`config.mk`:
```
export PLATFORM = ihp-sg13g2
export DESIGN_NAME = input_ctrl
export DESIGN_NICKNAME = d
export VERILOG_FILES = /design/src/rtl/router_pkg.sv /design/src/rtl/xy_route.sv /design/src/rtl/input_ctrl.sv
export SDC_FILE = /design/constraint.sdc
export NUM_CORES = 1
export LEC_CHECK = 0
export BUFFER_PORTS_ARGS = -buffer_cell sg13g2_buf_2
export CORE_MARGIN = 17
export CORE_UTILIZATION = 41
export DETAILED_ROUTE_END_ITERATION = 8
export GPL_ROUTABILITY_DRIVEN = 1
export PLACE_DENSITY = 0.61
export SKIP_LAST_GASP = 1
export SYNTH_ARGS = -nofsm -noshare
export SYNTH_HDL_FRONTEND = slang
export SYNTH_SLANG_ARGS = --single-unit
export TNS_END_PERCENT = 50
```
`constraint.sdc`:
```
create_clock -name clk -period 8.6 [get_ports clk]
set_clock_uncertainty 0.15 [all_clocks]
set_input_delay 1.72 -clock clk [delete_from_list [all_inputs] [get_ports clk]]
set_output_delay 1.72 -clock clk [all_outputs]
set_load 0.005 [all_outputs]
```
`src/rtl/router_pkg.sv`:
```
// Shared mesh-router definitions: direction indices, header bit layout and the
// one-hot direction vector type used between input and output controllers.
package router_pkg;

    localparam int DIR_PE = 0;
    localparam int DIR_S  = 1;
    localparam int DIR_N  = 2;
    localparam int DIR_E  = 3;
    localparam int DIR_W  = 4;

    localparam int VC_BIT   = 63;
    localparam int XDIR_BIT = 62;
    localparam int YDIR_BIT = 61;
    localparam int HOPX_MSB = 55;
    localparam int HOPX_LSB = 52;
    localparam int HOPY_MSB = 51;
    localparam int HOPY_LSB = 48;

    typedef logic [4:0] dir_t;

endpackage

```
`src/rtl/xy_route.sv`:
```
// XY dimension-order route computation: picks the output direction for a packet
// and returns the header with the consumed hop count decremented.
module xy_route
    import router_pkg::*;
#(
    parameter int DATA_W = 64,
    parameter int HOP_W  = 4
) (
    input  logic [DATA_W-1:0] pkt_in,
    output dir_t              route,
    output logic [DATA_W-1:0] pkt_out
);

    logic [HOP_W-1:0] hop_x;
    logic [HOP_W-1:0] hop_y;

    assign hop_x = pkt_in[HOPX_LSB +: HOP_W];
    assign hop_y = pkt_in[HOPY_LSB +: HOP_W];

    // X is exhausted first; decrements only touch a nonzero field so they never wrap.
    always_comb begin
        pkt_out = pkt_in;
        route   = '0;
        if (hop_x != '0) begin
            if (pkt_in[XDIR_BIT]) route[DIR_W] = 1'b1;
            else                  route[DIR_E] = 1'b1;
            pkt_out[HOPX_LSB +: HOP_W] = hop_x - 1'b1;
        end else if (hop_y != '0) begin
            if (pkt_in[YDIR_BIT]) route[DIR_S] = 1'b1;
            else                  route[DIR_N] = 1'b1;
            pkt_out[HOPY_LSB +: HOP_W] = hop_y - 1'b1;
        end else begin
            route[DIR_PE] = 1'b1;
        end
    end

endmodule

```
`src/rtl/input_ctrl.sv`:
```
// Per-port router input stage: two virtual-channel buffers alternating between a
// link-side (writable) phase and an internal (requesting) phase under polarity.
module input_ctrl
    import router_pkg::*;
#(
    parameter int DATA_W = 64,
    parameter int HOP_W  = 4
) (
    input  logic              clk,
    input  logic              reset,
    input  logic              polarity,
    input  logic              send_in,
    input  logic [DATA_W-1:0] data_in,
    output logic              ready_in,
    output dir_t              req,
    output logic [DATA_W-1:0] data_out,
    input  dir_t              clear_in
);

    logic [DATA_W-1:0] buf_q   [2];
    dir_t              route_q [2];
    logic [1:0]        valid_q;

    logic              wr_idx;
    logic              rd_idx;
    logic              wr_en;
    logic              clr_en;
    dir_t              rt_dir;
    logic [DATA_W-1:0] rt_pkt;
    logic [DATA_W-1:0] wr_pkt;

    assign wr_idx = ~polarity;
    assign rd_idx = polarity;

    xy_route #(
        .DATA_W (DATA_W),
        .HOP_W  (HOP_W)
    ) u_xy_route (
        .pkt_in  (data_in),
        .route   (rt_dir),
        .pkt_out (rt_pkt)
    );

    // The stored vc bit names the buffer the packet lives in.
    always_comb begin
        wr_pkt         = rt_pkt;
        wr_pkt[VC_BIT] = wr_idx;
    end

    assign ready_in = ~valid_q[wr_idx];
    assign wr_en    = send_in & ready_in;
    // Clears arrive the cycle after the grant, so they target the link-side buffer.
    assign clr_en   = valid_q[wr_idx] & (|(clear_in & route_q[wr_idx]));

    always_ff @(posedge clk or posedge reset) begin
        if (reset) begin
            valid_q <= '0;
            for (int i = 0; i < 2; i++) begin
                buf_q[i]   <= '0;
                route_q[i] <= '0;
            end
        end else if (wr_en) begin
            buf_q[wr_idx]   <= wr_pkt;
            route_q[wr_idx] <= rt_dir;
            valid_q[wr_idx] <= 1'b1;
        end else if (clr_en) begin
            valid_q[wr_idx] <= 1'b0;
        end
    end

    assign req      = valid_q[rd_idx] ? route_q[rd_idx] : '0;
    assign data_out = valid_q[rd_idx] ? buf_q[rd_idx] : '0;

endmodule

```
# Word level (Yosys, flattened, before mapping)
# Cells that the tools add are included.
[op_classes] magnitude_cmp=6 n_bitwise=10 muxes=36 n_reduce_logical=6 addsub=2
[op_table] op="two-way mux 64 bit" n=5
[op_table] op="bitwise mux 128 bit" n=1
[op_table] op="demux 64 bit (select 1 bit)" n=1
[op_table] op="two-way mux 5 bit" n=8
[op_table] op="two-way mux 4 bit" n=3
[op_table] op="bitwise mux 10 bit" n=1
[op_table] op="two-way mux 1 bit" n=10
[op_table] op="two-way mux 2 bit" n=4
[op_table] op="nonzero test 4 bit" n=2
[op_table] op="subtractor 4 x 1 -> 4 bit (second input constant)" n=2
[op_table] op="AND 5 bit" n=1
[op_table] op="demux 5 bit (select 1 bit)" n=1
[op_table] op="OR reduction 5 bit" n=1
[op_table] op="greater-or-equal comparator 2 bit (second input constant)" n=2
[op_table] op="< comparator 1 x 2 -> 1 bit (second input constant)" n=2
[op_table] op="inverter 1 -> 2 bit" n=2
[op_table] op="two-way mux 3 bit" n=1
[op_table] op="AND 1 bit" n=2
[op_table] op="AND 2 bit" n=1
[op_table] op="logical AND 1 bit" n=2
[op_table] op="< comparator 2 x 1 -> 1 bit (second input constant)" n=1
[op_table] op="inverter 1 bit" n=2
[op_table] op="inverter 2 bit" n=1
[op_table] op="OR 2 bit" n=1
[op_table] op="3 further kinds" n=3
[totals] in_bits=73 elab_cells=65 ff_bits=140

# Depth between registers and ports, before layout
# Gate-level depths: netlist of run 1.
[depth] word_depth=10 depth_mapped=7 ltp_nobuf=4

# Cells and area by module
# From an unflattened synthesis of run 1, not the netlist that was laid out.
[unflattened] hier_cells=630 hier_area_um2=12809.5
[by_module_without_submodules] mod="input_ctrl" cells_per_inst=544 seq_area_each_um2=6858.4 area_each_um2=12072.9 instances=1
[by_module_without_submodules] mod="xy_route" cells_per_inst=86 seq_area_each_um2=0.0 area_each_um2=736.6 instances=1

# Worst setup path before layout of run 1
# OpenSTA, ideal clock, no wires.
[synth_timing] path_kind="input-to-output" start="in polarity" end="out data_out[57]" slack_ps=4463 arrival_time_ps=2267 cell_stages=6 path_cell_list="buf_8 > mux2_1 > buf_2 > buf_8 > buf_4 > nor2_1"
[synth_between] elab_chain_len=5 word_cells_on_any_way=7
[synth_rtl] item="start, declared" line_no="input_ctrl.sv:11" text="input logic polarity,"
[synth_rtl] item="inverter 1 -> 2 bit (not written as such)" line_no="input_ctrl.sv:72" text="assign data_out = valid_q[rd_idx] ? buf_q[rd_idx] : '0;"
[synth_rtl] item="two-way mux 64 bit (not written as such) (3 in series)" line_no="input_ctrl.sv:72"
[synth_rtl] item="two-way mux 64 bit (*)" line_no="input_ctrl.sv:72"
[synth_rtl] item="end, declared" line_no="input_ctrl.sv:16" text="output logic [DATA_W-1:0] data_out,"
# Every way passes the cells marked *; elsewhere a longest branch is shown, timed or not. The select of a mux whose other input is x is not followed.

# Final worst setup path of run 1
[layout_timing] start="in polarity" end="out data_out[46]"
# Same word-level chain as after synthesis.

==> results.md, run 1 <==
- The maximum clock insertion buffer count is 3.
- The reported net switching power is about 0.56 mW.
- The compound-gate portion of the synthesized area is 7.24%.
- The initial antenna violation count is 0.
- The internal power summed over all cells is between 2 and 2.5 mW.
- The max-fanout violation count is 1.
- The floorplan has 45 rows.
- The first TritonRoute pass finished after 4 iterations.
- The first global-routing pass estimated around 36000 um of wire.
- The later pin in the worst-skew pair is clocked with a latency of approximately 0.36 ns.
- The fraction of layout instances using a drive strength above 1 is 23.7%.
- Walking the worst path, the cells encountered are buf_2 > buf_1 > buf_1 > buf_1 > buf_1 > buf_1 > buf_1 > buf_1 > a21oi_1 > nor2_1 > buf_2.
- The boundary pin count is around 140.
- The kind of cell with the highest combined delay along the critical path is buffers and inverters.
- The combinational family with the most area after synthesis is multiplexers.
- The sequential element share of the synthesized area is 55.8%.
- The clock network accounts for between 20 and 30% of the total power.
- TritonCTS built the clock tree.
- Wire segments on Metal4 add up to between 70 and 80 um in the final route.
- The portion of netlist area occupied by mux cells is 18.1%.
- Setup violations remaining at the end of the flow were counted as 0.
- The number of nets in the layout is 894.
- The mean post-synth cell area is 20.7 um2.
- The post-detailed-routing wire length is 23200 um.
- The source of the worst hold timing path is buf_q[127].
- Compared with the post-synthesis result, the final layout area differs by 21.8%.
- Summing the areas of all and, or, nand and nor instances in the mapped netlist gives about an eighth of the synthesized area.
- The worst setup path is captured at an output pin.
- CTS placed an instance of sg13g2_buf_8 at the clock tree root.
- The pin count of the biggest net entering global routing is 17.
- For this design, the sink count on the clock tree is 140.
- The xor-xnor portion of the synthesized cell area is 0%.
- The post-synthesis cell type count is 25.
- The startpoint identified for the worst register-to-register timing path is valid_q[0].
- The final critical path takes up about three fifths of the cycle.
- The max-slew violation count was 0.
- The flow inserted 0 tap cells.
- Synthesis inferred between 100 and 150 register bits.
- The initial cell density of the core is between 40% and 50%.
- The cell count after synthesis is ~590.
- The number of setup buffers added after CTS is 0.
- The cell area after layout is between 10000 and 15000 um2.
- The critical path contains buffers and inverters numbering 9 combined.
- The time the worst path needs with I/O delays and setup is 5.21 ns.
- The reported leakage power is between 1000 and 1500 nW.
- The tool flagged a number of max-cap violations equal to 0.
- During placement, the flow inserted port buffers numbering ~140.
- The routed length on Metal3 is 11100 um.
- Across the VDD grid, the largest voltage drop is 1.76 mV.
- The checks that failed: max-fanout violations.
- Sequential cells account for between 50% and 60% of the total power.
- In the routed layout, each cell is associated on average with a via count of between 5 and 6.
- The global-route usage over all layers is around 7.2%.
- The number of buffers inserted during clock tree synthesis is 49.
- In this run the worst hold path is classified as reg2reg.
- The die covers 42900 um2.
- The post-synthesis instance area is 12300 um2.
- The remaining global-route overflow is 0.
- The number of routed nets with antenna violations is 0.
- The die height is between 200 and 250 um.
- The violation count after the first detailed-routing iteration is around 140.
- Setup repair after global routing left no endpoint under its margin.
- The final-report hold violation count was 0.
- The tightest hold path in the finished design has a slack of roughly 0.12 ns.
- Summing all placed instances gives a cell area of 13400 um2.
- The hold-fix buffer count after cts is 0.
- The design draws about 2.8 mW.
- The synthesized netlist net count is roughly 670.
- Of the total power, the share spent switching nets is around a fifth.
- The worst setup path is of the in2out kind.
- Static timing analysis puts the maximum clock frequency at between 150 and 200 MHz.
- The wire length per cell after detailed routing is about 28 um.
- At the pin with the least slew margin, the transition time is between 0.2 and 0.3 ns.
- The number of global-route vias before repair came to around 5500.
- The H-tree was split into 5 levels.
- The most frequent cell on the critical path is sg13g2_buf_1.
- The run finished, with violations left.
- The summed negative setup slack over all endpoints is 0 ns.
- The launching instance or port of the critical path is polarity.
- For this run, the number of Yosys warnings is 1.
- For this run, the leading register cell type out of synthesis is sg13g2_dfrbpq_1.
- Headroom to the max-slew limit came out at between 80% and 90%.
- The die outline width is approximately 210 um.
- Routability-driven placement finished with a final weighted congestion of about 0.53.
- The slowest library cell on the worst path is sg13g2_buf_1.
- The power per unit of standard cell area is roughly 180 nW/um2.
- The detailed-routing wirelength on Metal2 is around 12000 um.
- After detailed routing, the number of remaining DRC violations is 0.
- Detailed placement ended at an HPWL of around 18000 um.
- STA classifies the critical path startpoint as an input port.
- The share of total power dissipated in combinational logic is 20.4%.
- At the worst endpoint, the arrival time is 3.34 ns.
- Counting the fill cells in the layout gives between 1500 and 2000.
- STA puts the critical path data required time at between 6 and 7 ns.
- The number of antenna diodes in the final layout is 0.
- The total number of vias is ~4800.
- The post-cts resize count is 0.
- The largest single stage delay on the critical path is roughly 0.21 ns.
- The core outline area is ~29000 um2.
- After clock tree synthesis, the clock-pin slew on the worst setup and hold paths is around 0.030 ns.
- Along the worst path, the maximum fanout reaches 8.
## path summary, 6_finish.rpt
path | end | slack [ns] | cells past startpoint
setup / recovery | data_out[46] | 3.39 | 11
hold / removal | buf_q[127] | 0.12 | 1
min in group asynchronous | buf_q[79] | 1.56 | 2
hold reg to reg | buf_q[127] | 0.12 | 1
max in group asynchronous | buf_q[47] | 5.63 | 7
setup reg to reg | buf_q[103] | 6.81 | 7
## kinds of logic after synthesis
logic type,Yosys count
DFF,140
AOI/OAI and AO/OA,96
and+or+nand+nor,190
muxes,123
buffers and inverters,45
## flip-flops by register name, indices dropped and copies added, names as in the netlist
name and count:
route_q 10, valid_q 2, buf_q 128
## per-stage QoR
stage / util, % / setup WS (ns) / std cells
floorplan: - / 4.13 / 594
global placement: 45.6 / 3.39 / 770
detailed placement: 45.6 / 3.38 / 770
CTS: 51.0 / 3.36 / 831
global route: 51.0 / 3.21 / 831
finish: 51.0 / 3.39 / 831
## synthesized netlist by cell type, types with 2 or more instances
library cell | count | area share [%]
sg13g2_dfrbpq_1 | 140 | 56
sg13g2_mux2_1 | 123 | 18
sg13g2_nor2_1 | 76 | 4.5
sg13g2_a21oi_1 | 70 | 5.2
sg13g2_nor2b_1 | 70 | 5.2
sg13g2_nand2_1 | 21 | 1.2
sg13g2_o21ai_1 | 18 | 1.3
sg13g2_buf_2 | 12 | 0.89
sg13g2_buf_8 | 11 | 2.1
sg13g2_buf_1 | 9 | 0.53
sg13g2_a22oi_1 | 6 | 0.53
sg13g2_and2_1 | 5 | 0.37
sg13g2_buf_16 | 5 | 1.8
sg13g2_buf_4 | 4 | 0.47
sg13g2_inv_1 | 4 | 0.18
sg13g2_nand2b_1 | 4 | 0.30
sg13g2_nor3_1 | 4 | 0.30
sg13g2_nand3_1 | 3 | 0.22
sg13g2_nand2_2 | 2 | 0.18
sg13g2_nor2_2 | 2 | 0.18
## layout by cell type (no fill, tap or decap), drive strengths merged
cell and instances:
buf 266, dfrbpq 140, mux2 123, nor2 78
nor2b 71, a21oi 71, nand2 23, o21ai 18
inv 16, a22oi 6, and2 5, nor3 4
nand2b 4, nand3 3, or4 1, a21o 1
nor4 1
## layout make-up
class	instances	area [um2]	share of cell area [%]
inverters	4	21.8	0.145
clock inverters	12	65.3	0.436
clock buffers	49	1500	10.0
multi-input cells	409	4700	31.4
repair buffers	217	1830	12.2
flip-flops and latches	140	6860	45.8
## worst register-to-register path, stage delays in order (launching register included)
cell	delay, ns
sg13g2_dfrbpq_1	0.20
sg13g2_inv_1	0.07
sg13g2_nand2b_1	0.13
sg13g2_buf_1	0.20
sg13g2_buf_1	0.18
sg13g2_buf_1	0.24
sg13g2_buf_1	0.29
sg13g2_mux2_1	0.22
## metal layers
layer,up-vias,track usage (%),part of all wire (%)
Metal3,24,12.8,48
Metal4,0,0,0.31
Metal5,-,0,0
Metal1,2597,-,-
Metal2,2203,16.6,52
## power by group through the flow
stage | registers, mW | clock network [mW] | logic [mW]
CTS | 1.40 | 0.798 | 0.573
detailed placement | 1.40 | 0 | 0.570
global route | 1.42 | 0.833 | 0.619
floorplan | 1.38 | 0 | 0.414
finish | 1.40 | 0.792 | 0.562
global placement | 1.39 | 0 | 0.560
Power figures use the tool's default switching activity.
==> run 2, diff against run 1 <==
Clock period 8.6 ns to 5.4 ns, I/O delays scaled along.
==> results.md, run 2 (synthesis results as in run 1) <==
- The run finished, with violations left.
- The final reports fail on max-fanout violations.
- The initial utilization of the core area, before any placement, comes to a little over two fifths.
- Detailed routing inserted a total of about 4900 vias.
- Prior to clock tree synthesis, the placed netlist has a worst setup slack of between 1 and 1.5 ns.
- The number of routed nets with antenna violations is 0.
- The max-fanout violation count is 1.
- The core region is just under 30000 um2.
- The half-perimeter wire length of the detailed placement result is roughly 18000 um.
- The number of flip-flops under the largest register name is around 130.
- The reported leakage power is 1010 nW.
- The routed design uses 11300 um of Metal3 wire.
- Setup repair after global routing left no endpoint under its margin.
- Excluding fillers, the count of instances in the completed layout stands at 832.
- For this design the top-level I/O count stands at roughly 140.
- The maximum clock insertion buffer count is 3.
- The largest registers in the layout are buf_q (128), route_q (10), valid_q (2).
- The number of placed instances, taps included, is just under 800.
- Input and output buffers added on the ports amount to between 100 and 150.
- The largest fanout on the critical path is 8.
- The power per unit of standard cell area is just under 300 nW/um2.
- Setup violations remaining at the end of the flow were counted as 0.
- The Metal4 wirelength from detailed routing is 103 um.
- On the final layout, the worst hold slack is 0.123 ns.
- The hold-fix buffer count after cts is 0.
- The register ranked first by flip-flop count is buf_q.
- Counting the buffers created by CTS gives roughly 50.
- Dividing the detail-routed wire length by the instance count gives between 20 and 30 um.
- Derived from the worst setup path, the maximum achievable clock frequency is 248 MHz.
- Row generation in the floorplan step produced 45 rows.
- Overall power consumption after layout is estimated at about 4.4 mW.
- The minimum setup slack among reg-to-reg paths is 3.72 ns.
- In the final routing, the length of wire on Metal2 measures roughly 12000 um.
- The number of violations of the max-capacitance limit is 0.
- Post-CTS repair changed the size of 0 cells.
- The library cell used most frequently in the layout, excluding fill and tap cells, is sg13g2_buf_2.
- The number of global-route vias before repair is ~5500.
- The routability congestion estimate from global placement is roughly 0.53.
- In the routed layout, each cell is associated on average with a via count of 5.84.
- The count of filler cells inserted in the layout is between 1500 and 2000.
- The remaining global-route overflow is 0.
- The wire length of the first global-routing pass is about 36000 um.
- The remaining routing DRC violations is 0.
- For this run, the detailed router's first-pass iteration total came to 4.
- The number of nets in the layout is slightly below 900.
- The die height is 207 um.
- The type of the setup path with the least slack is in2out.
- Clock-pin slew was measured on the worst setup and hold paths at approximately 0.03 ns.
- The measured slew at the worst slew-check pin is 0.284 ns.
- The worst hold path belongs to the class reg2reg.
- The utilization of the core after routing is around 51%.
- The length in cells of the worst reg-to-reg path is 7.
- Data on the critical path is required at its endpoint by 4.17 ns.
- The die covers approximately 43000 um2.
- The max-slew violation count is 0.
- After layout, the worst path uses around three quarters of the clock period.
- VDD sags by at most approximately 1.7 mV.
- In the layout the commonest cells are sg13g2_buf_2, sg13g2_dfrbpq_1, sg13g2_mux2_1.
- The initial antenna violation count came to 0.
- For the final routed database, the setup TNS stands at 0 ns.
- Entering global routing, the biggest net connects 17 pins.
- The worst slew margin relative to its limit is about 89%.
- For this block, the initial DRC count from the detailed router was roughly 180.
- Setup slack on the critical path of the routed design comes to 1.37 ns.
- The post-detailed-routing wire length is 23200 um.
- Global routing used under 10% of the available tracks across all layers.
- The critical path arrival is about 2.8 ns.
- The count of antenna diodes in the layout is 0.
- The TritonCTS clock tree is done.
- STA classifies the critical path startpoint as an input port.
- The launching instance or port of the critical path is polarity.
- The number of clock sinks is 140.
- The kind of end point of the critical path is an output pin.
- The startpoint identified for the worst register-to-register timing path is valid_q[0].
- The termination of the worst setup path is data_out[58].
- The final-report hold violation count is 0.
- Compared with the post-synthesis result, the final layout area differs by 21.9%.
- The post-route netlist has around a quarter of its cells at a drive strength greater than 1.
- After routing the design area is roughly 15000 um2.
- The number of setup buffers added after CTS is 0.
- After layout, the minimum clock period comes to ~4 ns.
- In this run the cell area measured after placement is 13400 um2.
- From left edge to right edge, the die measures ~210 um.
- The cell at the root of the clock tree is sg13g2_buf_8.
- The terminus of the critical flop-to-flop path is buf_q[102].
- The source-to-sink clock delay at the later pin of the worst-skew pair is between 0.3 and 0.4 ns.
- The flow inserted 0 tap cells.
- The clock tree synthesis step divided the H-tree into 5 levels.
==> run 2: cell type report <==
class	count	area (um2)	share of cell area [%]
clock buffer	49	1500	10.0
inverter	4	21.8	0.145
clock inverter	12	65.3	0.436
multi-input combinational	409	4700	31.4
timing repair buffer	218	1840	12.3
sequential	140	6860	45.8
==> run 2: layer usage <==
metal	part of all wire (%)	global-route usage, %
Metal2	51	16.6
Metal3	49	13.0
Metal4	0.44	0
Metal5	0	0
==> run 2: power breakdown <==
group / switching [mW] / internal [mW] / total [mW]
combinational: 0.356 / 0.541 / 0.897
sequential: 0.157 / 2.07 / 2.23
clock: 0.373 / 0.884 / 1.26
total: 0.886 / 3.50 / 4.38
==> run 2: critical path, stage by stage <==
cell            delay [ns]
sg13g2_buf_2          0.12
sg13g2_buf_1          0.19
sg13g2_buf_1          0.20
sg13g2_buf_1          0.19
sg13g2_buf_1          0.19
sg13g2_buf_1          0.18
sg13g2_buf_1          0.14
sg13g2_buf_1          0.18
sg13g2_nor2b_1        0.06
sg13g2_a21oi_1        0.10
sg13g2_nor2_1         0.06
sg13g2_buf_2          0.09
==> run 2: how the worst min path moves through the flow <==
stage / endpoint / depth (start not counted) / start
2_1_floorplan: buf_q[127] / 1 / buf_q[127]
3_3_place_gp: buf_q[127] / 1 / buf_q[127]
3_5_place_dp: buf_q[127] / 1 / buf_q[127]
4_1_cts: buf_q[127] / 1 / buf_q[127]
5_1_grt: buf_q[127] / 1 / buf_q[127]
6_report: buf_q[127] / 1 / buf_q[127]
==> run 3, diff against run 2 <==
Settings changed: PLACE_DENSITY 0.61 to 0.64.
Clock period 5.4 ns to 3.55 ns, I/O delays scaled along.
==> results.md, run 3 (synthesis results as in run 1) <==
- The run finished, with violations left.
- The checks that failed: max-fanout violations.
- The post-cts resize count is 0.
- STA classifies the critical path endpoint as an output pin.
- The share of total power consumed by net switching is about a fifth.
- The uppermost layer routed is Metal4.
- The detailed-routing wirelength on Metal2 is roughly 12000 um.
- The longest clock path from root to sink contains 3 buffers.
- The cell area after layout is around 15000 um2.
- The count of filler cells inserted in the layout is ~1600.
- The max-slew violation count was 0.
- The internal power summed over all cells is between 5 and 6 mW.
- The core outline area is approximately 30000 um2.
- Setup repair after global routing left no endpoint under its margin.
- After clock tree synthesis, the clock-pin slew on the worst setup and hold paths is ~0.02 ns.
- Buffers inserted to repair hold after CTS numbered 0.
- The register with the most flip-flops in the final layout is buf_q.
- The wire length of the first global-routing pass is around 36000 um.
- After the last flow step, the layout net total stands at between 800 and 900.
- The via-per-instance ratio is about 5.9.
- The placed instances occupy a cell area of about 13000 um2.
- The floorplan step set the die height to 207 um.
- The largest fanout on the critical path is 8.
- After the first detailed-routing iteration, the DRC count stood at ~180.
- The commonest non-fill, non-tap cell in the layout is sg13g2_buf_2.
- STA puts the critical path data arrival time at approximately 1.8 ns.
- Global routing used ~7.3% of the available tracks across all layers.
- The number of global-route vias before repair was 5474.
- In the finished design, the share of the clock period the worst path needs comes to between 70% and 80%.
- STA classifies the critical path startpoint as an input port.
- The length in cells of the worst reg-to-reg path is 5.
- The routability congestion estimate from global placement is approximately 0.55.
- Once detail routing completed, the nets flagged for antenna violations numbered 0.
- The routed design uses approximately 11000 um of Metal3 wire.
- Based on the critical path, the design can be clocked at up to 371 MHz.
- The growth of design area from synthesis to finish is 21.9%.
- The die covers 42900 um2.
- After detailed routing, the average wire length per cell comes to approximately 28 um.
- The fraction of layout instances using a drive strength above 1 is between 20% and 30%.
- The boundary pin count is 143.
- Clock tree synthesis selected as its root buffer the cell sg13g2_buf_8.
- The area of all sequential standard cells is 6860 um2.
- The TritonCTS clock tree is done.
- The reported leakage power is 1010 nW.
- The CTS H-tree depth is 5.
- At the worst endpoint, the required time is between 2 and 3 ns.
- The clock reaches the later pin of the worst-skew pair after 0.37 ns.
- The maximum vdd ir drop is approximately 3.7 mV.
- The summed negative setup slack over all endpoints is 0 ns.
- The total number of vias is between 4000 and 5000.
- Summed over all nets, the half-perimeter wirelength after detailed placement is 17800 um.
- The max-fanout violation count was 1.
- The routed design has 23300 um of wire.
- The clock network accounts for between 20 and 30% of the total power.
- The Metal4 wirelength from detailed routing is 139 um.
- The placement row count is 45.
- The final total power is approximately 6.7 mW.
- The die outline width is roughly 210 um.
- The worst pin sits at a relative slew slack of 85.4%.
- The number of cells traversed by the worst hold path is 1.
- The final-report hold violation count is 0.
- The pin count of the biggest net entering global routing is 17.
- Registers are responsible for about 51% of the overall power.
- The class of the worst hold path is reg2reg.
- The remaining routing DRC violations is 0.
- The initial antenna violation count came to 0.
- The analysis attributes to net switching a power of 1.35 mW.
- The number of clock sinks is 140.
- The initial cell density of the core is about two fifths.
- The power per unit of standard cell area is 445 nW/um2.
- The number of failing setup endpoints in the final timing report is 0.
- The type of the setup path with the least slack is in2out.
- In the layout the commonest cells are sg13g2_buf_2, sg13g2_dfrbpq_1, sg13g2_mux2_1.
- Summing all multi-input logic gate instances after layout gives 4700 um2.
- The remaining global-route overflow is 0.
- Buffers added to address setup during post-CTS repair amount to 0.
- The time the worst path needs with I/O delays and setup is 2.69 ns.
- The largest registers in the layout are buf_q (128), route_q (10), valid_q (2).
- The count of buffers added on input and output ports is between 100 and 150.
- The final hold slack is around 0.12 ns.
- The combinational share of power is between 20% and 30%.
- 0 antenna diodes ended up in the layout.
- The number of flip-flops under the largest register name is approximately 130.
- The tapcell count is 0.
- The first TritonRoute pass finished after 4 iterations.
- The measured slew at the worst slew-check pin is between 0.3 and 0.4 ns.
- The number of violations of the max-capacitance limit is 0.
- Clock tree synthesis inserted a total of around 50 buffers.
[run 3: final cells by class]
type | instances | share of cell area (%)
flip-flops and latches | 140 | 45.7
multi-input cells | 409 | 31.3
repair buffers | 219 | 12.3
clock buffers | 49 | 10.0
clock inverters | 12 | 0.436
inverters | 4 | 0.145
[run 3: worst max-delay path, stage by stage]
cell and delay [ns]:
sg13g2_buf_2 0.14, sg13g2_buf_1 0.20, sg13g2_buf_1 0.21, sg13g2_buf_1 0.21
sg13g2_nor2_1 0.09, sg13g2_nor2_1 0.15, sg13g2_buf_2 0.12
[run 3: routing by layer]
metal | global-route usage, % | up-vias
Metal2 | 17.1 | 2313
Metal5 | 0 | -
Metal4 | 0 | 0
Metal3 | 12.5 | 29
Metal1 | - | 2605
[run 3: power groups by stage]
stage	logic [mW]	clock network [mW]	registers [mW]
6_report	1.38	1.91	3.38
5_1_grt	1.52	2.01	3.44
4_1_cts	1.40	1.93	3.39
3_5_place_dp	1.39	0	3.40
3_3_place_gp	1.36	0	3.38
2_1_floorplan	1.00	0	3.34
[run 3: metrics by stage]
step                      instances  setup WS (ns)  util [%]
after global placement          772          0.841      45.7
after global routing            833          0.750      51.0
after detailed placement        772          0.806      45.7
after floorplan                 594         0.0929         -
after CTS                       833          0.836      51.0
final                           833          0.857      51.0
[run 3: path summary, 6_finish.rpt]
kind / start / end / slack [ns]
max in group asynchronous: reset / buf_q[55] / 1.83
setup reg to reg: valid_q[0] / buf_q[121] / 1.99
hold reg to reg: buf_q[127] / buf_q[127] / 0.12
min in group asynchronous: reset / buf_q[103] / 0.66
setup / recovery: polarity / ready_in / 0.86
hold / removal: buf_q[127] / buf_q[127] / 0.12
